===== config.mk =====
export PLATFORM = ihp-sg13g2
export DESIGN_NAME = store_align_buffer_flat
export DESIGN_NICKNAME = d
export VERILOG_FILES = /design/src/rtl/store_align_buffer_pkg.sv /design/src/rtl/store_align_buffer_if.sv /design/src/rtl/store_align_buffer_fifo.sv /design/src/rtl/store_align_buffer.sv /design/src/flat_wrapper.sv
export SDC_FILE = /design/constraint.sdc
export NUM_CORES = 1
export LEC_CHECK = 0
export ABC_AREA = 1
export CAP_MARGIN = 15
export CELL_PAD_IN_SITES_DETAIL_PLACEMENT = 0
export CELL_PAD_IN_SITES_GLOBAL_PLACEMENT = 1
export CORE_MARGIN = 20
export CORE_UTILIZATION = 30
export CTS_BUF_LIST = sg13g2_buf_8
export DETAILED_ROUTE_END_ITERATION = 10
export DONT_BUFFER_PORTS = 1
export GPL_TIMING_DRIVEN = 1
export PLACE_DENSITY_LB_ADDON = 0.1
export RECOVER_POWER = 50
export SLEW_MARGIN = 20
export SYNTH_ARGS = -nofsm -noshare
export SYNTH_HDL_FRONTEND = slang
export SYNTH_SLANG_ARGS = --single-unit
export TNS_END_PERCENT = 10

===== constraint.sdc =====
create_clock -name clk -period 1.3 [get_ports clk]
set_input_delay 0.065 -clock clk [delete_from_list [all_inputs] [get_ports clk]]
set_output_delay 0.065 -clock clk [all_outputs]
set_load 0.03 [all_outputs]

===== src/rtl/store_align_buffer_pkg.sv =====
// Shared size codes, byte-enable constants and the queued store entry layout
// for the MEM-stage store alignment buffer.
package store_align_buffer_pkg;

  localparam logic [1:0] st_byte = 2'b00;
  localparam logic [1:0] st_half = 2'b01;
  localparam logic [1:0] st_word = 2'b10;
  localparam logic [1:0] st_none = 2'b11;

  localparam logic [3:0] be_none = 4'b0000;
  localparam logic [3:0] be_word = 4'b1111;

  typedef struct packed {
    logic [29:0] addr;
    logic [31:0] data;
    logic [3:0]  be;
  } entry_t;

  // Half stores need an even address, word stores a word-aligned one.
  function automatic logic misaligned(input logic [1:0] size, input logic [1:0] low);
    case (size)
      st_half: return low[0];
      st_word: return low != 2'b00;
      default: return 1'b0;
    endcase
  endfunction

endpackage


===== src/rtl/store_align_buffer_if.sv =====
// Pipeline-side store request, memory-side drain handshake and load hazard probe.
// Drain handshake: the head is transferred on any clock edge where mem_req and
// mem_ack are both 1; while mem_req=1 and mem_ack=0 all mem_* signals hold.
interface store_align_buffer_if #(parameter int DEPTH = 4);

  logic                      st_valid;
  logic [1:0]                st_size;
  logic [31:0]               st_addr;
  logic [31:0]               st_data;
  logic                      st_ready;
  logic                      st_exc;
  logic                      mem_req;
  logic [31:0]               mem_addr;
  logic [31:0]               mem_wdata;
  logic [3:0]                mem_be;
  logic                      mem_ack;
  logic [31:0]               ld_addr;
  logic                      ld_hit;
  logic                      buf_empty;
  logic [$clog2(DEPTH):0]    occupancy;

  modport master (
    output st_valid, st_size, st_addr, st_data, mem_ack, ld_addr,
    input  st_ready, st_exc, mem_req, mem_addr, mem_wdata, mem_be, ld_hit,
           buf_empty, occupancy
  );

  modport slave (
    input  st_valid, st_size, st_addr, st_data, mem_ack, ld_addr,
    output st_ready, st_exc, mem_req, mem_addr, mem_wdata, mem_be, ld_hit,
           buf_empty, occupancy
  );

endinterface


===== src/rtl/store_align_buffer_fifo.sv =====
// In-order store queue; exposes every slot address plus a live mask so the
// top level can compare pending words against the load in MEM.
module store_fifo
  import store_align_buffer_pkg::*;
#(
  parameter int DEPTH = 4,
  localparam int AW = $clog2(DEPTH)
) (
  input  logic             clk,
  input  logic             reset,
  input  logic             push,
  input  entry_t           push_entry,
  input  logic             pop,
  output entry_t           head,
  output logic             full,
  output logic             empty,
  output logic [AW:0]      count,
  output logic [29:0]      entry_addr [DEPTH],
  output logic [DEPTH-1:0] entry_valid
);

  entry_t        mem [DEPTH];
  logic [AW-1:0] rd_ptr;
  logic [AW-1:0] wr_ptr;
  logic [AW-1:0] offset;
  logic          do_push;
  logic          do_pop;

  assign full    = count == (AW + 1)'(DEPTH);
  assign empty   = count == '0;
  assign do_push = push & !full;
  assign do_pop  = pop & !empty;
  assign head    = empty ? '0 : mem[rd_ptr];

  always_ff @(posedge clk or posedge reset) begin
    if (reset) begin
      rd_ptr <= '0;
      wr_ptr <= '0;
      count  <= '0;
    end else begin
      if (do_push) wr_ptr <= wr_ptr + AW'(1);
      if (do_pop)  rd_ptr <= rd_ptr + AW'(1);
      if (do_push & !do_pop)      count <= count + (AW + 1)'(1);
      else if (!do_push & do_pop) count <= count - (AW + 1)'(1);
    end
  end

  // Payload needs no reset: a slot is only visible through entry_valid/head.
  always_ff @(posedge clk) begin
    if (do_push) mem[wr_ptr] <= push_entry;
  end

  always_comb begin
    offset      = '0;
    entry_valid = '0;
    for (int i = 0; i < DEPTH; i++) begin
      entry_addr[i]  = mem[i].addr;
      offset         = AW'(i) - rd_ptr;
      entry_valid[i] = {1'b0, offset} < count;
    end
  end

endmodule


===== src/rtl/store_align_buffer.sv =====
// MEM-stage store path: alignment check, byte enables, lane replication and
// an in-order write queue draining to memory, with a load-hit hazard flag.
module store_align_buffer
  import store_align_buffer_pkg::*;
#(
  parameter int DEPTH = 4
) (
  input  logic clk,
  input  logic reset,
  store_align_buffer_if.slave bus
);

  localparam int AW = $clog2(DEPTH);

  logic             mis;
  logic             push;
  logic             pop;
  logic             full;
  logic             empty;
  logic [AW:0]      count;
  entry_t           new_entry;
  entry_t           head;
  logic [29:0]      entry_addr [DEPTH];
  logic [DEPTH-1:0] entry_valid;
  logic [DEPTH-1:0] match;
  logic             unused_ld_low;

  assign mis        = misaligned(bus.st_size, bus.st_addr[1:0]);
  assign bus.st_exc = bus.st_valid & mis;
  // Full blocks acceptance even when the head drains this same cycle.
  assign push       = bus.st_valid & !full & !mis & (bus.st_size != st_none);
  assign pop        = !empty & bus.mem_ack;

  always_comb begin
    new_entry.addr = bus.st_addr[31:2];
    new_entry.data = bus.st_data;
    new_entry.be   = be_none;
    case (bus.st_size)
      st_byte: begin
        new_entry.be   = 4'b0001 << bus.st_addr[1:0];
        new_entry.data = {4{bus.st_data[7:0]}};
      end
      st_half: begin
        new_entry.be   = bus.st_addr[1] ? 4'b1100 : 4'b0011;
        new_entry.data = {2{bus.st_data[15:0]}};
      end
      st_word: new_entry.be = be_word;
      default: ;
    endcase
  end

  store_fifo #(.DEPTH(DEPTH)) u_fifo (
    .clk         (clk),
    .reset       (reset),
    .push        (push),
    .push_entry  (new_entry),
    .pop         (pop),
    .head        (head),
    .full        (full),
    .empty       (empty),
    .count       (count),
    .entry_addr  (entry_addr),
    .entry_valid (entry_valid)
  );

  assign bus.st_ready  = !full;
  assign bus.buf_empty = empty;
  assign bus.occupancy = count;
  assign bus.mem_req   = !empty;
  assign bus.mem_addr  = {head.addr, 2'b00};
  assign bus.mem_wdata = head.data;
  assign bus.mem_be    = head.be;

  // Word match only: byte enables are ignored, a partial overlap still stalls.
  always_comb begin
    match = '0;
    for (int i = 0; i < DEPTH; i++)
      match[i] = entry_valid[i] & (entry_addr[i] == bus.ld_addr[31:2]);
  end

  assign bus.ld_hit    = |match;
  assign unused_ld_low = ^bus.ld_addr[1:0];

endmodule

===== src/flat_wrapper.sv =====
// flat-port wrapper written by rule: the top's interface ports become plain ports
module store_align_buffer_flat import store_align_buffer_pkg::*;
#(
  parameter int DEPTH = 4
)
  (clk, reset, bus_st_valid, bus_st_size, bus_st_addr, bus_st_data, bus_mem_ack, bus_ld_addr, bus_st_ready, bus_st_exc, bus_mem_req, bus_mem_addr, bus_mem_wdata, bus_mem_be, bus_ld_hit, bus_buf_empty, bus_occupancy);
  store_align_buffer_if #(.DEPTH(DEPTH)) bus_i ();
  input  logic clk;
  input  logic reset;
  input wire logic [$bits(bus_i.st_valid)-1:0] bus_st_valid;
  input wire logic [$bits(bus_i.st_size)-1:0] bus_st_size;
  input wire logic [$bits(bus_i.st_addr)-1:0] bus_st_addr;
  input wire logic [$bits(bus_i.st_data)-1:0] bus_st_data;
  input wire logic [$bits(bus_i.mem_ack)-1:0] bus_mem_ack;
  input wire logic [$bits(bus_i.ld_addr)-1:0] bus_ld_addr;
  output wire logic [$bits(bus_i.st_ready)-1:0] bus_st_ready;
  output wire logic [$bits(bus_i.st_exc)-1:0] bus_st_exc;
  output wire logic [$bits(bus_i.mem_req)-1:0] bus_mem_req;
  output wire logic [$bits(bus_i.mem_addr)-1:0] bus_mem_addr;
  output wire logic [$bits(bus_i.mem_wdata)-1:0] bus_mem_wdata;
  output wire logic [$bits(bus_i.mem_be)-1:0] bus_mem_be;
  output wire logic [$bits(bus_i.ld_hit)-1:0] bus_ld_hit;
  output wire logic [$bits(bus_i.buf_empty)-1:0] bus_buf_empty;
  output wire logic [$bits(bus_i.occupancy)-1:0] bus_occupancy;
  assign bus_i.st_valid = bus_st_valid;
  assign bus_i.st_size = bus_st_size;
  assign bus_i.st_addr = bus_st_addr;
  assign bus_i.st_data = bus_st_data;
  assign bus_i.mem_ack = bus_mem_ack;
  assign bus_i.ld_addr = bus_ld_addr;
  assign bus_st_ready = bus_i.st_ready;
  assign bus_st_exc = bus_i.st_exc;
  assign bus_mem_req = bus_i.mem_req;
  assign bus_mem_addr = bus_i.mem_addr;
  assign bus_mem_wdata = bus_i.mem_wdata;
  assign bus_mem_be = bus_i.mem_be;
  assign bus_ld_hit = bus_i.ld_hit;
  assign bus_buf_empty = bus_i.buf_empty;
  assign bus_occupancy = bus_i.occupancy;
  store_align_buffer #(.DEPTH(DEPTH)) u_core (.clk(clk), .reset(reset), .bus(bus_i));
endmodule

===== ihp-sg13g2_excerpts/config.mk =====
# Some lines of ihp-sg13g2/config.mk
# A value set with ?= is a default, which the design's own settings replace.
export DONT_USE_CELLS += \
sg13g2_lgcp_1 \
sg13g2_sighold \
sg13g2_slgcp_1 \
sg13g2_dfrbp_2
export IO_PLACER_V ?= Metal2
export IO_PLACER_H ?= Metal3
export CORE_MARGIN ?= 17.5
export PLACE_DENSITY ?= 0.65
export MIN_ROUTING_LAYER    ?= Metal2
export MAX_ROUTING_LAYER    ?= Metal5

===== ihp-sg13g2_excerpts/tech.lef =====
# Some lines of ihp-sg13g2/lef/sg13g2_tech.lef
LAYER Metal2
  TYPE ROUTING ;
  DIRECTION VERTICAL ;
  PITCH 0.48 ;
  WIDTH 0.20 ;
END Metal2
LAYER Metal3
  TYPE ROUTING ;
  DIRECTION HORIZONTAL ;
  PITCH 0.42 ;
  WIDTH 0.20 ;
END Metal3
LAYER Metal4
  TYPE ROUTING ;
  DIRECTION VERTICAL ;
  PITCH 0.48 ;
  WIDTH 0.20 ;
END Metal4
LAYER Metal5
  TYPE ROUTING ;
  DIRECTION HORIZONTAL ;
  PITCH 0.42 ;
  WIDTH 0.20 ;
END Metal5
# Some lines of ihp-sg13g2/lef/sg13g2_stdcell.lef
SITE CoreSite
  CLASS CORE ;
  SIZE 0.48 BY 3.78 ;
END CoreSite

===== ihp-sg13g2_excerpts/setRC.tcl =====
# Some lines of ihp-sg13g2/setRC.tcl
# Resistance in kohm and capacitance in pF, per um of wire. Final timing uses extracted values instead.
set_layer_rc -layer Metal2 -resistance 2.53519E-03 -capacitance 1.69121E-04
set_layer_rc -layer Metal3 -resistance 1.54329E-03 -capacitance 1.82832E-04
set_layer_rc -layer Metal4 -resistance 6.31424E-04 -capacitance 1.66454E-04
set_layer_rc -layer Metal5 -resistance 6.84051E-04 -capacitance 8.57431E-05
set_wire_rc -signal -resistance 2.07259E-03 -capacitance 1.73072E-04
set_wire_rc -clock -resistance 2.48603E-03 -capacitance 1.44812E-04

===== ihp-sg13g2_excerpts/cells.lib =====
/* An excerpt, not the whole library; the values are those that the flow read. It holds, for a
   selection of cell families, the type with the most instances after synthesis (run 1). Some cells
   of the worst setup path after synthesis (run 1) are included. Some of that path's arcs have their
   delay table, with only the index points near the path's slews and loads. Where several tables fit
   an arc's edges, the slowest sets its delay; tables that set no delay on this path are left out.
   Other cells, attributes and tables are omitted. */
/* ihp-sg13g2/lib/sg13g2_stdcell_typ_1p20V_25C.lib */
library (sg13g2_stdcell_typ_1p20V_25C) {
  delay_model : table_lookup;
  capacitive_load_unit (1,pf);
  leakage_power_unit : "1pW";
  time_unit : "1ns";
  voltage_unit : "1V";
  nom_temperature : 25;
  nom_voltage : 1.2;
  operating_conditions (sg13g2_stdcell_typ_1p20V_25C) {
    process : 1;
    temperature : 25;
    voltage : 1.2;
  }
  lu_table_template (TIMING_DELAY_7x7ds1) {
    variable_1 : input_net_transition;
    variable_2 : total_output_net_capacitance;
  }
  cell (sg13g2_a21oi_2) {
    area : 14.5152;
    pin (Y) {
      direction : "output";
      function : "!((A1*A2)+B1)";
      timing () {
        related_pin : "B1";
        timing_sense : negative_unate;
        timing_type : combinational;
        when : "(A1 * !A2)";
        cell_rise (TIMING_DELAY_7x7ds1) {
          index_1 ("0.0186, 0.0966");
          index_2 ("0.001, 0.0468, 0.078");
          values ( \
            "0.0401992, 0.177198, 0.267732", \
            "0.0660543, 0.212434, 0.303201" \
          );
        }
      }
    }
    pin (A1) {
      direction : "input";
      capacitance : 0.00581304;
      rise_capacitance : 0.00575811;
      fall_capacitance : 0.00586796;
    }
    pin (A2) {
      direction : "input";
      capacitance : 0.00608028;
      rise_capacitance : 0.00617136;
      fall_capacitance : 0.0059892;
    }
    pin (B1) {
      direction : "input";
      capacitance : 0.00564011;
      rise_capacitance : 0.00578165;
      fall_capacitance : 0.00549856;
    }
  }
  cell (sg13g2_buf_8) {
    area : 23.5872;
    pin (X) {
      direction : "output";
      function : "A";
      timing () {
        related_pin : "A";
        timing_sense : positive_unate;
        timing_type : combinational;
        cell_rise (TIMING_DELAY_7x7ds1) {
          index_1 ("0.0186, 0.0966, 0.174, 0.3294");
          index_2 ("0.001, 0.1872");
          values ( \
            "0.0558704, 0.128711", \
            "0.0936785, 0.167695", \
            "0.118276, 0.194256", \
            "0.153844, 0.234287" \
          );
        }
      }
    }
    pin (A) {
      direction : "input";
      capacitance : 0.00856578;
      rise_capacitance : 0.00870885;
      fall_capacitance : 0.00842272;
    }
  }
  cell (sg13g2_dfrbpq_1) {
    area : 48.9888;
    cell_leakage_power : 510.516;
    pin (Q) {
      direction : "output";
      function : "IQ";
    }
    pin (CLK) {
      direction : "input";
      capacitance : 0.00276968;
      rise_capacitance : 0.00296935;
      fall_capacitance : 0.00253673;
    }
    pin (D) {
      direction : "input";
      capacitance : 0.00141962;
      rise_capacitance : 0.00140953;
      fall_capacitance : 0.00142972;
    }
    pin (RESET_B) {
      direction : "input";
      capacitance : 0.00508666;
      rise_capacitance : 0.00509659;
      fall_capacitance : 0.00507838;
    }
    ff (IQ,IQN) {
      clear : "RESET_B'";
      clocked_on : "CLK";
      next_state : "D";
    }
  }
  cell (sg13g2_inv_1) {
    area : 5.4432;
    cell_leakage_power : 63.0032;
    pin (Y) {
      direction : "output";
      function : "!(A)";
    }
    pin (A) {
      direction : "input";
      capacitance : 0.00286745;
      rise_capacitance : 0.0029192;
      fall_capacitance : 0.00281571;
    }
  }
  cell (sg13g2_nand2_1) {
    area : 7.2576;
    cell_leakage_power : 81.2456;
    pin (Y) {
      direction : "output";
      function : "!(A*B)";
    }
    pin (A) {
      direction : "input";
      capacitance : 0.00288593;
      rise_capacitance : 0.00292764;
      fall_capacitance : 0.00284422;
    }
    pin (B) {
      direction : "input";
      capacitance : 0.00297812;
      rise_capacitance : 0.00309603;
      fall_capacitance : 0.0028602;
    }
  }
  cell (sg13g2_nand2_2) {
    area : 10.8864;
    pin (Y) {
      direction : "output";
      function : "!(A*B)";
      timing () {
        related_pin : "A";
        timing_sense : negative_unate;
        timing_type : combinational;
        cell_rise (TIMING_DELAY_7x7ds1) {
          index_1 ("0.0186, 0.0966");
          index_2 ("0.001, 0.0468, 0.078");
          values ( \
            "0.0204448, 0.0866931, 0.130066", \
            "0.0389719, 0.129352, 0.17423" \
          );
        }
      }
    }
    pin (A) {
      direction : "input";
      capacitance : 0.00559162;
      rise_capacitance : 0.00568422;
      fall_capacitance : 0.00549903;
    }
    pin (B) {
      direction : "input";
      capacitance : 0.00571313;
      rise_capacitance : 0.00595231;
      fall_capacitance : 0.00547395;
    }
  }
  cell (sg13g2_nor2_1) {
    area : 7.2576;
    cell_leakage_power : 82.9235;
    pin (Y) {
      direction : "output";
      function : "!(A+B)";
    }
    pin (A) {
      direction : "input";
      capacitance : 0.00304068;
      rise_capacitance : 0.00301218;
      fall_capacitance : 0.00306918;
    }
    pin (B) {
      direction : "input";
      capacitance : 0.00291906;
      rise_capacitance : 0.00299277;
      fall_capacitance : 0.00284534;
    }
  }
  cell (sg13g2_nor2_2) {
    area : 10.8864;
    pin (Y) {
      direction : "output";
      function : "!(A+B)";
      timing () {
        related_pin : "B";
        timing_sense : negative_unate;
        timing_type : combinational;
        cell_rise (TIMING_DELAY_7x7ds1) {
          index_1 ("0.0186, 0.0966, 0.174");
          index_2 ("0.001, 0.0234, 0.039");
          values ( \
            "0.0310609, 0.0993172, 0.144975", \
            "0.0515849, 0.133242, 0.179925", \
            "0.062146, 0.161613, 0.212425" \
          );
        }
      }
    }
    pin (A) {
      direction : "input";
      capacitance : 0.00580332;
      rise_capacitance : 0.0057576;
      fall_capacitance : 0.00584904;
    }
    pin (B) {
      direction : "input";
      capacitance : 0.00560432;
      rise_capacitance : 0.00575112;
      fall_capacitance : 0.00545751;
    }
  }
  cell (sg13g2_o21ai_1) {
    area : 9.072;
    cell_leakage_power : 126.64;
    pin (Y) {
      direction : "output";
      function : "!((A1+A2)*B1)";
    }
    pin (A1) {
      direction : "input";
      capacitance : 0.00337155;
      rise_capacitance : 0.00346418;
      fall_capacitance : 0.00327892;
    }
    pin (A2) {
      direction : "input";
      capacitance : 0.0033406;
      rise_capacitance : 0.00352754;
      fall_capacitance : 0.00315366;
    }
    pin (B1) {
      direction : "input";
      capacitance : 0.00320963;
      rise_capacitance : 0.00329962;
      fall_capacitance : 0.00311964;
    }
  }
}

Word level (Yosys, flattened, before mapping)
Memory sizes are Yosys's and may differ from the RTL's. Cells that the tools add are included.

Flip-flop bits (word level): 7. RAM bits: 264. Bits of input ports: 102. Output and inout port bits: 76. Logic and storage cells: 57. Memories: 1.

Memory list: u_core.u_fifo.mem (depth 4, bits a word 66, read ports 5, clocked after memory_dff 0, write ports 1, line store_align_buffer_fifo.sv:22) `entry_t mem [DEPTH];`.

Add/subtract/negate cells: 8. $lt $le $gt $ge: 4. Equal/unequal tests: 8. Shifts and indexed selects: 1. Multiplexer cells: 9. Bitwise gates (word level): 13. Reduce and logical (&&, ||, !) cells: 10.

Operators by type and width (count): == test 30 bit (4); 2-to-1 mux 66 bit (1); one-hot mux 32 bit (2 select lines) (1); bitwise AND 1 bit (13); less-than comparator 2 x 3 -> 1 bit (4); one-hot mux 4 bit (3 select lines) (1); 2-to-1 mux 3 bit (2); zero test 1 bit (5); adder 2 x 1 -> 2 bit (second input constant) (2); 2-to-1 mux 4 bit (1); nonzero test 2 bit (2); OR reduction 4 bit (1); left shift 1 x 2 -> 4 bit (first input constant) (1); subtractor 1 x 2 -> 2 bit (first input constant) (2); subtractor 2 bit (first input constant) (2); adder 3 x 1 -> 3 bit (second input constant) (1); == test 3 bit (second input constant) (1); zero test 3 bit (1); subtractor 3 x 1 -> 3 bit (second input constant) (1); == test 2 x 1 -> 1 bit (second input constant) (1); == test 2 bit (second input constant) (1); zero test 2 bit (1); 2-to-1 mux 1 bit (2); inequality test 2 bit (second input constant) (1); one-hot mux 1 bit (2 select lines) (1).

Depth between registers and ports, before layout
Gate-level depths: netlist (run 1).

Depth in word-level cells: 10. Gate-level depth with buffers: 12. Gate-level depth less buffers: 11.

By module
Synthesis (run 1) repeated with hierarchy kept, for this count alone.

Cell total of the unflattened synthesis: 2004. Area, all modules: 29353.4 µm².

Modules (own cells, without submodules): store_fifo (instances 1, cells an instance 1484, area an instance 24657.7 µm², sequential area each 13276.0 µm²); store_align_buffer (instances 1, cells an instance 520, area an instance 4695.7 µm², sequential area each 0.0 µm²).

Worst setup path after synthesis (run 1)
No wires, ideal clock.

Kind: register to register. Start: register u_core.u_fifo.count[0]. End: memory u_core.u_fifo.mem[1][39] (netlist name). Setup time: 0.121 ns. Data arrival time: 1.192 ns. Data required time: 1.179 ns. Path slack: -0.013 ns. Stages on the path, launching flop included: 13. Buffers on the path: 4. Clock period less this slack: 1.313 ns. Cell sequence: dfrbpq_1 buf_8 nor2_2 nand2_2 nand2_1 a21oi_2 nand2_2 nor2_2 buf_8 buf_16 buf_16 nor2_1 a21oi_2.

Word-level cells in the longest chain between the ends: 8.

RTL lines: from (decl) (line store_align_buffer_fifo.sv:17) `output logic [AW:0] count,`; from (signal assigned) (line store_align_buffer_fifo.sv:43) `if (do_push & !do_pop) count <= count + (AW + 1)'(1);`; from (signal assigned) (line store_align_buffer_fifo.sv:44) `else if (!do_push & do_pop) count <= count - (AW + 1)'(1);`; == test 3 bit * (line store_align_buffer_fifo.sv:29) `assign full = count == (AW + 1)'(DEPTH);`; zero test 1 bit *; via bus_st_ready (line flat_wrapper.sv:16) `output wire logic [$bits(bus_i.st_ready)-1:0] bus_st_ready;`; bitwise AND 1 bit (3 in a row) (line store_align_buffer.sv:31) `assign push = bus.st_valid & !full & !mis & (bus.st_size != st_none);`; bitwise AND 1 bit * (line store_align_buffer_fifo.sv:31) `assign do_push = push & !full;`; 2-to-1 mux 1 bit * (line store_align_buffer_fifo.sv:50) `if (do_push) mem[wr_ptr] <= push_entry;`; 2-to-1 mux 1 bit (not written as such) * (line store_align_buffer_fifo.sv:50); to (decl) (line store_align_buffer_fifo.sv:22).

Mark *: on every way through the listed nets, which the timed path passes. The rest lies on a longest branch.

Worst setup path after layout (run 1)
Start: register u_core.u_fifo.rd_ptr[1]. End: output bus_mem_addr[27].

Word-level cells in the longest chain between the ends: 2.

RTL lines: from (decl) (line store_align_buffer_fifo.sv:23) `logic [AW-1:0] rd_ptr;`; from (signal assigned) (line store_align_buffer_fifo.sv:42) `if (do_pop) rd_ptr <= rd_ptr + AW'(1);`; memory (4 x 66 bit); 2-to-1 mux 66 bit (line store_align_buffer_fifo.sv:33) `assign head = empty ? '0 : mem[rd_ptr];`; to (decl) (line flat_wrapper.sv:19) `output wire logic [$bits(bus_i.mem_addr)-1:0] bus_mem_addr;`.

Every way passes these cells.

Use of the excerpt's cells after synthesis (run 1)
Cells by type: dfrbpq_1 (count 271, total area 13276.0 µm²); nand2_1 (count 254, total area 1843.4 µm²); o21ai_1 (count 206, total area 1868.8 µm²); inv_1 (count 152, total area 827.4 µm²); nor2_1 (count 125, total area 907.2 µm²); nand2_2 (count 50, total area 544.3 µm²); buf_8 (count 38, total area 896.3 µm²); a21oi_2 (count 31, total area 450.0 µm²); nor2_2 (count 10, total area 108.9 µm²); types not in the excerpt (22) (count 489, total area 6483.8 µm²); total (count 1626, total area 27206.1 µm²).

Cell delays on the worst setup path before layout (run 1)
No wires, ideal clock.

Kind: register to register. Launch clock arrival: 0.0000 ns.

Arcs: dfrbpq_1 (timing arc CLK->Q, edges rise->rise, input transition 0.0000 ns, fanout 2, output load 0.0387 pF, cell delay 0.2549 ns); buf_8 (timing arc A->X, edges rise->rise, input transition 0.1644 ns, fanout 8, output load 0.0327 pF, cell delay 0.1281 ns); nor2_2 (timing arc A->Y, edges rise->fall, input transition 0.0362 ns, fanout 2, output load 0.0084 pF, cell delay 0.0395 ns); nand2_2 (timing arc A->Y, edges fall->rise, input transition 0.0273 ns, fanout 2, output load 0.0331 pF, cell delay 0.0708 ns); nand2_1 (timing arc B->Y, edges rise->fall, input transition 0.1032 ns, fanout 1, output load 0.0055 pF, cell delay 0.0824 ns); a21oi_2 (timing arc B1->Y, edges fall->rise, input transition 0.0521 ns, fanout 6, output load 0.0253 pF, cell delay 0.1262 ns); nand2_2 (timing arc A->Y, edges rise->fall, input transition 0.1324 ns, fanout 2, output load 0.0105 pF, cell delay 0.0816 ns); nor2_2 (timing arc B->Y, edges fall->rise, input transition 0.0620 ns, fanout 1, output load 0.0087 pF, cell delay 0.0685 ns); buf_8 (timing arc A->X, edges rise->rise, input transition 0.0608 ns, fanout 5, output load 0.0522 pF, cell delay 0.0965 ns); buf_16 (timing arc A->X, edges rise->rise, input transition 0.0407 ns, fanout 10, output load 0.0985 pF, cell delay 0.0861 ns); buf_16 (timing arc A->X, edges rise->rise, input transition 0.0390 ns, fanout 10, output load 0.0492 pF, cell delay 0.0754 ns); nor2_1 (timing arc B->Y, edges rise->fall, input transition 0.0270 ns, fanout 1, output load 0.0055 pF, cell delay 0.0352 ns); a21oi_2 (timing arc B1->Y, edges fall->rise, input transition 0.0354 ns, fanout 1, output load 0.0014 pF, cell delay 0.0470 ns).

Data arrival time: 1.1923 ns. Data required time: 1.1795 ns. Path slack: -0.0128 ns.

==> flow_summary.json, run 1 <==
{
  "grt_pass1_wl_um": 109000,
  "yosys_register_bits": 271,
  "synth_flop_cell": "dfrbpq_1",
  "leakage_uw": 3.59,
  "critPathBufInv": 5,
  "reg2reg_from": "u_core.u_fifo.count[1]",
  "ff2ff_setup_slack_ps": -140,
  "grtUsageTotal": 0.0848,
  "row_count": 78,
  "fin_ws_ps": -187,
  "place_ws_ps": -192,
  "cp-end-kind": "primary output",
  "finalNonFillerCells": 2195,
  "yosysSeqAreaShare": 0.488,
  "io_buffers": 0,
  "die_area_um2": 116000,
  "htreeDepth": 3,
  "clk_pin_slew_ps": 30,
  "die_h_um": 341,
  "diodes": 0,
  "dieWidth_um": 341,
  "ir_drop_mv": 22.1,
  "cts.sinks": 271,
  "grt_max_degree": 30,
  "placed_cell_area_um2": 31300,
  "synth_area_um2": 27200,
  "hp-class": "input pin to flop",
  "fin_crit_ps": 1490,
  "skew_ps": 15.9,
  "nFillCells": 5643,
  "cp.arrival_ps": 1420,
  "drv_fanout": 0,
  "wl_um": 76700,
  "placedCellCount": 2069,
  "grt_antenna_before_repair": 0,
  "drt_first_iter_violations": 472,
  "period_share": 1.14,
  "avgViaCountPerCell": 5.60,
  "final_cell_mix": "265 x dfrbpq_1, 264 x tiehi, 249 x nand2_1, 206 x o21ai_1, 158 x buf_8",
  "final_common_cell": "dfrbpq_1",
  "r2r-end": "u_core.u_fifo.mem[1][5]",
  "regArea_um2": 13300,
  "vias": 12300,
  "cp_common_cell": "buf_8",
  "metal2_usage": 0.178,
  "total_power_uw": 43200,
  "cts_root_buf": "buf_8",
  "finalMaxSlewViolations": 0,
  "hold_violations": 0,
  "nWellTaps": 0,
  "cts_buffers": 44,
  "whs_ps": 29.2,
  "max-cap-violations": 0,
  "fmax_mhz": 672,
  "cp.depth": 8,
  "worstPathMaxFanout": 5,
  "rr_worst_depth": 12,
  "ioPinCount": 178,
  "cp_slowest_stage_delay_ps": 240,
  "multi_input_area_um2": 11100,
  "endpoint": "bus_mem_addr[27]",
  "overflow": 0,
  "rsz0062_at_grt": "true",
  "postRouteAntennaNets": 0,
  "worst_pin_slew_ps": 362,
  "run_status": "finished with violations",
  "hpwlAfterDp_um": 61400,
  "cp-start-kind": "flop",
  "cts.path.max_buffers": 3,
  "grt.busiest_layer": "Metal2",
  "yosysUniqueCellTypes": 31,
  "setup_violations": 267,
  "design_area_um2": 34800,
  "drc": 0,
  "nNetsFinal": 2288,
  "use_metal3": 0.161,
  "crit_family": "buffers and inverters",
  "min-delay-start": "bus_st_size[1]",
  "grt_pass1_vias": 13400,
  "critPathKind": "flop to primary output",
  "drive_gt1_frac": 0.195,
  "power.density_nw_per_um2": 1240,
  "violations": "negative setup slack",
  "cp-startpoint": "u_core.u_fifo.rd_ptr[1]",
  "crit_path_cell_trace": "buf_8 > nor2_2 > inv_2 > buf_8 > o21ai_1 > a221oi_1 > buf_2 > buf_8",
  "yosysWarningCount": 1,
  "place_congestion": 0.509,
  "area_growth_pct": 28.1,
  "wl_per_cell_um": 34.9,
  "firstDrtPassIters": 4,
  "insertion_delay_ps": 320,
  "slew_headroom": 0.856,
  "start_util": 0.307,
  "cp_slowest_cell": "dfrbpq_2",
  "critPathRequiredTime_ps": 1240,
  "syn_inst": 1626,
  "cts_tree": "built",
  "grt_util_metal4": 0.000871,
  "avgSynthCellArea_um2": 16.7,
  "design.core.area_um2": 88700
}
==> flip-flops by register name, summed over array words and instances (netlist names) <==
name	flops
u_core.u_fifo.mem	264
u_core.u_fifo.count	3
u_core.u_fifo.rd_ptr	2
u_core.u_fifo.wr_ptr	2
==> what timing repair did <==
| action | CTS | global route |
|---|---|---|
| resized for setup | 107 | 83 |
| setup buffers | 11 | 21 |
| endpoints found under the setup margin | 68 | 310 |
| pin swaps | 22 | 39 |
| hold buffers | 41 | 0 |
| endpoints found under the hold margin | 155 | 0 |
==> how the worst min path moves through the flow <==
stage | endpoint | slack (ps) | cells after the start
floorplan | u_core.u_fifo.mem[0][10] | 160 | 2
global placement | u_core.u_fifo.mem[0][37] | 160 | 2
detailed placement | u_core.u_fifo.mem[0][46] | 170 | 2
CTS | u_core.u_fifo.mem[2][21] | 3 | 4
global route | u_core.u_fifo.mem[2][21] | 40 | 4
finish | u_core.u_fifo.mem[2][21] | 30 | 3
==> layer usage <==
layer / part of all wire / up-vias / wire, um
Metal1: - / 6488 / -
Metal2: 0.47 / 5698 / 35900
Metal3: 0.52 / 106 / 40000
Metal4: 0.0093 / 2 / 712
Metal5: 0.00023 / - / 18
==> per-stage QoR <==
stage | TNS, ps | utilization
5_1_grt | -59500 | 0.393
3_5_place_dp | -1220 | 0.353
2_1_floorplan | 0 | -
4_1_cts | -10720 | 0.383
6_report | -14910 | 0.393
3_3_place_gp | -1400 | 0.353
==> cells by family after synthesis <==
kind of cell	Yosys count	share of synthesized area
xor gates and xnor gates	94	0.0502
DFF	271	0.488
buffers and inverters	275	0.105
and+or+nand+nor	467	0.135
other	2	0.000534
AOI/OAI and AO/OA	433	0.165
muxes	84	0.0560
==> power by group <==
| part | internal, uW | switching (uW) |
|---|---|---|
| Combinational | 9430 | 9980 |
| Clock | 2850 | 2410 |
| Sequential | 16800 | 1710 |
==> tightest hold or removal path, stage by stage <==
cell	delay, ps
o21ai_1	120
nand2_1	70
o21ai_1	40
==> synthesized netlist by cell type, types with 22 or more instances <==
cell	number	area [um2]
mux2_1	84	1520
nor2_1	125	907
dfrbpq_1	271	13300
nand2_1	254	1840
nand2_2	50	544
inv_1	152	827
a221oi_1	65	943
xnor2_1	81	1180
a21oi_1	108	980
a21oi_2	31	450
o21ai_1	206	1870
buf_1	54	392
a22oi_1	22	239
buf_8	38	896
==> layout make-up <==
class                   count  area share
tie cells                 266      0.0554
clock inverters             5    0.000833
multi-input cells        1078       0.319
flip-flops and latches    271       0.381
repair buffers            371       0.184
inverters                 154      0.0249
clock buffers              50      0.0338
Note: power is estimated with default switching activity, not from simulation.
==> run 2: changes to the inputs <==
BUFFER_PORTS_ARGS = -buffer_cell sg13g2_buf_2   (was default)
DONT_BUFFER_PORTS = default   (was 1)
==> flow_summary.json, run 2 (synthesized netlist as in run 1, its figures left out) <==
{
  "rsz0062_at_grt": "true",
  "start_util": 0.307,
  "firstDrtPassIters": 5,
  "run_status": "finished with violations",
  "power.density_nw_per_um2": 1180,
  "total_power_uw": 42800,
  "insertion_delay_ps": 310,
  "dieWidth_um": 341,
  "ioPinCount": 178,
  "die_area_um2": 116000,
  "hp-class": "input pin to flop",
  "violations": "negative setup slack",
  "slew_headroom": 0.837,
  "grt_pass1_wl_um": 109000,
  "skew_ps": 12.2,
  "cp_common_cell": "nand2_2",
  "hold_violations": 0,
  "fin_crit_ps": 1480,
  "finalMaxSlewViolations": 0,
  "diodes": 0,
  "grt_pass1_vias": 13700,
  "largest_register_ffs": 264,
  "grt_max_degree": 9,
  "wl_um": 76500,
  "vias": 12600,
  "cts.sinks": 271,
  "cts.path.max_buffers": 3,
  "cts_tree": "built",
  "cts_buffers": 44,
  "cellInternalPower_uw": 28600,
  "regArea_um2": 13300,
  "multi_input_area_um2": 11300,
  "drt_first_iter_violations": 469,
  "die_h_um": 341,
  "finalNonFillerCells": 2315,
  "hpwlAfterDp_um": 61700,
  "worstPathMaxFanout": 8,
  "nWellTaps": 0,
  "setup_violations": 300,
  "nNetsFinal": 2411,
  "critPathRequiredTime_ps": 1420,
  "area_growth_pct": 33.1,
  "overflow": 0,
  "final_cell_mix": "264 x dfrbpq_1, 264 x tiehi, 239 x nand2_1, 206 x o21ai_1, 206 x buf_2",
  "pwr-share-comb": 0.446,
  "crit_path_cell_trace": "buf_1 > nor2_2 > nand2_1 > nand2_2 > a21oi_1 > nand2_2 > nor2b_1 > buf_8 > buf_8 > nand2_2 > o21ai_1",
  "final_util": 0.408,
  "fmax_mhz": 677,
  "postRouteAntennaNets": 0,
  "grt_antenna_before_repair": 0,
  "cp.arrival_ps": 1600,
  "place_congestion": 0.506,
  "critPathBufInv": 3,
  "largest_registers": "u_core.u_fifo.mem (264), u_core.u_fifo.count (3)",
  "io_buffers": 173,
  "worst_pin_slew_ps": 409,
  "ir_drop_mv": 26.7,
  "cp-end-kind": "flop",
  "crit_family": "simple AND/OR/NAND/NOR gates",
  "avgViaCountPerCell": 5.45,
  "regMostFlops": "u_core.u_fifo.mem",
  "fin_ws_ps": -178,
  "switching_share": 0.332,
  "design_area_um2": 36200,
  "period_share": 1.14,
  "clk_pin_slew_ps": 40,
  "max-cap-violations": 0,
  "switching_power_uw": 14200,
  "seq_power_share": 0.433,
  "placedCellCount": 2186,
  "placed_cell_area_um2": 32000,
  "row_count": 78,
  "grtUsageTotal": 0.0847,
  "wl_per_cell_um": 33.1,
  "cts_root_buf": "buf_8",
  "cp-start-kind": "flop",
  "nFillCells": 5546,
  "htreeDepth": 3,
  "clkPwrFrac": 0.121,
  "drive_gt1_frac": 0.256,
  "cp_slowest_cell": "dfrbpq_2",
  "design.core.area_um2": 88700,
  "leakage_uw": 3.54,
  "drv_fanout": 0,
  "drc": 0,
  "cp_slowest_stage_delay_ps": 200,
  "critPathKind": "flop to flop"
}
## run 2: timing repair
action | 4_1_cts | 5_1_grt
setup buffers | 21 | 18
endpoints found under the hold margin | 127 | 0
gates resized for setup | 110 | 185
endpoints found under the setup margin | 69 | 237
pin swaps | 36 | 34
hold buffers | 38 | 0
## run 2: worst reg2reg max path, delay by kind of cell, from the launching register on
kind / cells / stage delay [ps]
buffers and inverters: 3 / 350
DFF: 1 / 200
and+or+nand+nor: 6 / 460
AOI/OAI and AO/OA: 2 / 280
## run 2: final timing paths
check / depth (start not counted) / end / slack [ps] / from
max in group asynchronous: 2 / u_core.u_fifo.count[2] / 1110 / reset
min reg2reg: 2 / u_core.u_fifo.mem[3][7] / 300 / u_core.u_fifo.mem[3][7]
max: 11 / u_core.u_fifo.mem[2][36] / -180 / u_core.u_fifo.count[0]
min in group asynchronous: 2 / u_core.u_fifo.count[1] / 160 / reset
min: 4 / u_core.u_fifo.rd_ptr[0] / 80 / bus_mem_ack
max reg2reg: 11 / u_core.u_fifo.mem[2][36] / -180 / u_core.u_fifo.count[0]
## run 2: layout make-up
cell class	count	area share
clock buffers	49	0.0319
clock inverters	3	0.000852
inverters	154	0.0236
multi-input cells	1078	0.311
flip-flops and latches	271	0.367
tie cells	266	0.0533
repair buffers	494	0.212
## run 2: layer usage
| metal | GRT usage | vias up | wire (um) |
|---|---|---|---|
| Metal3 | 0.160 | 108 | 39600 |
| Metal2 | 0.179 | 5769 | 36200 |
| Metal5 | 0 | - | 0 |
| Metal1 | - | 6739 | - |
| Metal4 | 0.000181 | 0 | 732 |
## run 2: metrics by stage
stage          TNS, ps  hold slack [ps]  setup slack [ps]
2_1_floorplan        0              158              51.6
3_3_place_gp     -1560              241              -179
3_5_place_dp     -2290              239              -174
4_1_cts         -12580             53.9              -288
5_1_grt         -53330             63.3              -343
6_report        -20850             81.4              -178
## run 2: power groups by stage
stage,clock network (uW),registers (uW),logic (uW)
floorplan,0,18000,9510
global placement,0,18600,16000
detailed placement,0,18600,16000
CTS,5280,18500,17200
global route,5580,18900,20800
finish,5170,18500,19100
==> run 3: changes to the inputs <==
RECOVER_POWER = 100   (was 50)
==> flow_summary.json, run 3 (synthesized netlist as in run 1, its figures left out) <==
{
  "worstPathMaxFanout": 8,
  "cts_root_buf": "buf_8",
  "die_h_um": 341,
  "rr_worst_depth": 11,
  "ff2ff_setup_slack_ps": -190,
  "finalMaxSlewViolations": 0,
  "slew_headroom": 0.838,
  "postRouteAntennaNets": 0,
  "placed_cell_area_um2": 32000,
  "hpwlAfterDp_um": 61700,
  "power.density_nw_per_um2": 1180,
  "cp-start-kind": "flop",
  "cp.arrival_ps": 1610,
  "drv_fanout": 0,
  "wl_metal4_um": 653,
  "area_growth_pct": 33.0,
  "rsz0062_at_grt": "true",
  "fmax_mhz": 670,
  "design_area_um2": 36200,
  "diodes": 0,
  "start_util": 0.307,
  "design.core.area_um2": 88700,
  "wl_per_cell_um": 33.1,
  "drt_first_iter_violations": 482,
  "hold_violations": 0,
  "cts_buffers": 44,
  "endpoint": "u_core.u_fifo.mem[2][36]",
  "fin_crit_ps": 1490,
  "place_congestion": 0.506,
  "wl_um": 76600,
  "r2r-end": "u_core.u_fifo.mem[2][36]",
  "skew_ps": 10.5,
  "row_count": 78,
  "largest_registers": "u_core.u_fifo.mem (264), u_core.u_fifo.count (3)",
  "cp-end-kind": "flop",
  "whs_ps": 83.8,
  "ioPinCount": 178,
  "wl_metal2_um": 36400,
  "leakage_uw": 3.54,
  "cp-startpoint": "u_core.u_fifo.count[0]",
  "grt_max_degree": 9,
  "drc": 0,
  "avgViaCountPerCell": 5.45,
  "regMostFlops": "u_core.u_fifo.mem",
  "cts.sinks": 271,
  "drive_gt1_frac": 0.256,
  "topRoutingLayerUsed": "Metal4",
  "worst_pin_slew_ps": 407,
  "io_buffers": 173,
  "critPathRequiredTime_ps": 1410,
  "dieWidth_um": 341,
  "place_ws_ps": -174,
  "overflow": 0,
  "cts_tree": "built",
  "period_share": 1.15,
  "metal3_wirelength_um": 39600,
  "cts.path.max_buffers": 3,
  "clk_pin_slew_ps": 40,
  "violations": "negative setup slack",
  "insertion_delay_ps": 310,
  "firstDrtPassIters": 5,
  "final_cell_mix": "264 x dfrbpq_1, 264 x tiehi, 239 x nand2_1, 208 x buf_2, 206 x o21ai_1",
  "vias": 12600,
  "reg2reg_from": "u_core.u_fifo.count[0]",
  "largest_register_ffs": 264,
  "die_area_um2": 116000,
  "nNetsFinal": 2411,
  "grt_pass1_vias": 13700,
  "max-cap-violations": 0,
  "hp-class": "input pin to flop",
  "ir_drop_mv": 26.7,
  "fin_tns_setup_ps": -21040,
  "grt_antenna_before_repair": 0,
  "fin_ws_ps": -192,
  "nWellTaps": 0,
  "setup_violations": 300,
  "critPathKind": "flop to flop",
  "htreeDepth": 3,
  "grt_pass1_wl_um": 109000,
  "grtUsageTotal": 0.0847,
  "run_status": "finished with violations"
}
==> run 3: power breakdown <==
part / switching (uW) / internal (uW)
combinational: 10100 / 9000
clock: 2370 / 2800
sequential: 1760 / 16800
total: 14200 / 28600
==> run 3: repair_timing <==
action | CTS | global route
gates resized for setup | 110 | 185
endpoints found under the setup margin | 69 | 237
hold endpoints to repair | 127 | 0
setup buffers | 21 | 18
pin swaps | 36 | 34
hold buffers | 38 | 0
==> run 3: routing by layer <==
metal | track usage | up-vias
Metal4 | 0.000181 | 0
Metal3 | 0.160 | 121
Metal1 | - | 6742
Metal5 | 0 | -
Metal2 | 0.179 | 5743
==> run 3: worst max-delay path, stage by stage (launching register included) <==
cell and delay [ps]:
dfrbpq_2 200, buf_1 80, nor2_2 50, nand2_1 60
nand2_2 50, a21oi_1 180, nand2_2 90, nor2b_1 160
buf_8 160, buf_8 100, nand2_2 40, o21ai_1 120
==> run 3: final cells by class <==
cell class	count	area, um2
tie	266	1930
sequential	271	13300
inverter	154	855
fill	5546	52500
clock inverter	3	30.8
timing repair buffer	494	7670
clock buffer	49	1160
multi-input combinational	1078	11300
==> run 3: per-stage QoR <==
stage	utilization	total power [uW]	instances
6_report	0.408	42800	2315
5_1_grt	0.408	45200	2315
4_1_cts	0.390	41000	2297
3_5_place_dp	0.361	34600	2186
3_3_place_gp	0.361	34600	2186
2_1_floorplan	-	27500	1890
==> run 3: worst min path at each step <==
stage	startpoint	to	cells after the start
floorplan	bus_st_data[6]	u_core.u_fifo.mem[0][10]	2
global placement	bus_st_addr[29]	u_core.u_fifo.mem[2][63]	3
detailed placement	bus_st_addr[30]	u_core.u_fifo.mem[2][64]	3
CTS	bus_mem_ack	u_core.u_fifo.rd_ptr[0]	4
global route	bus_mem_ack	u_core.u_fifo.rd_ptr[0]	4
finish	bus_mem_ack	u_core.u_fifo.rd_ptr[0]	4
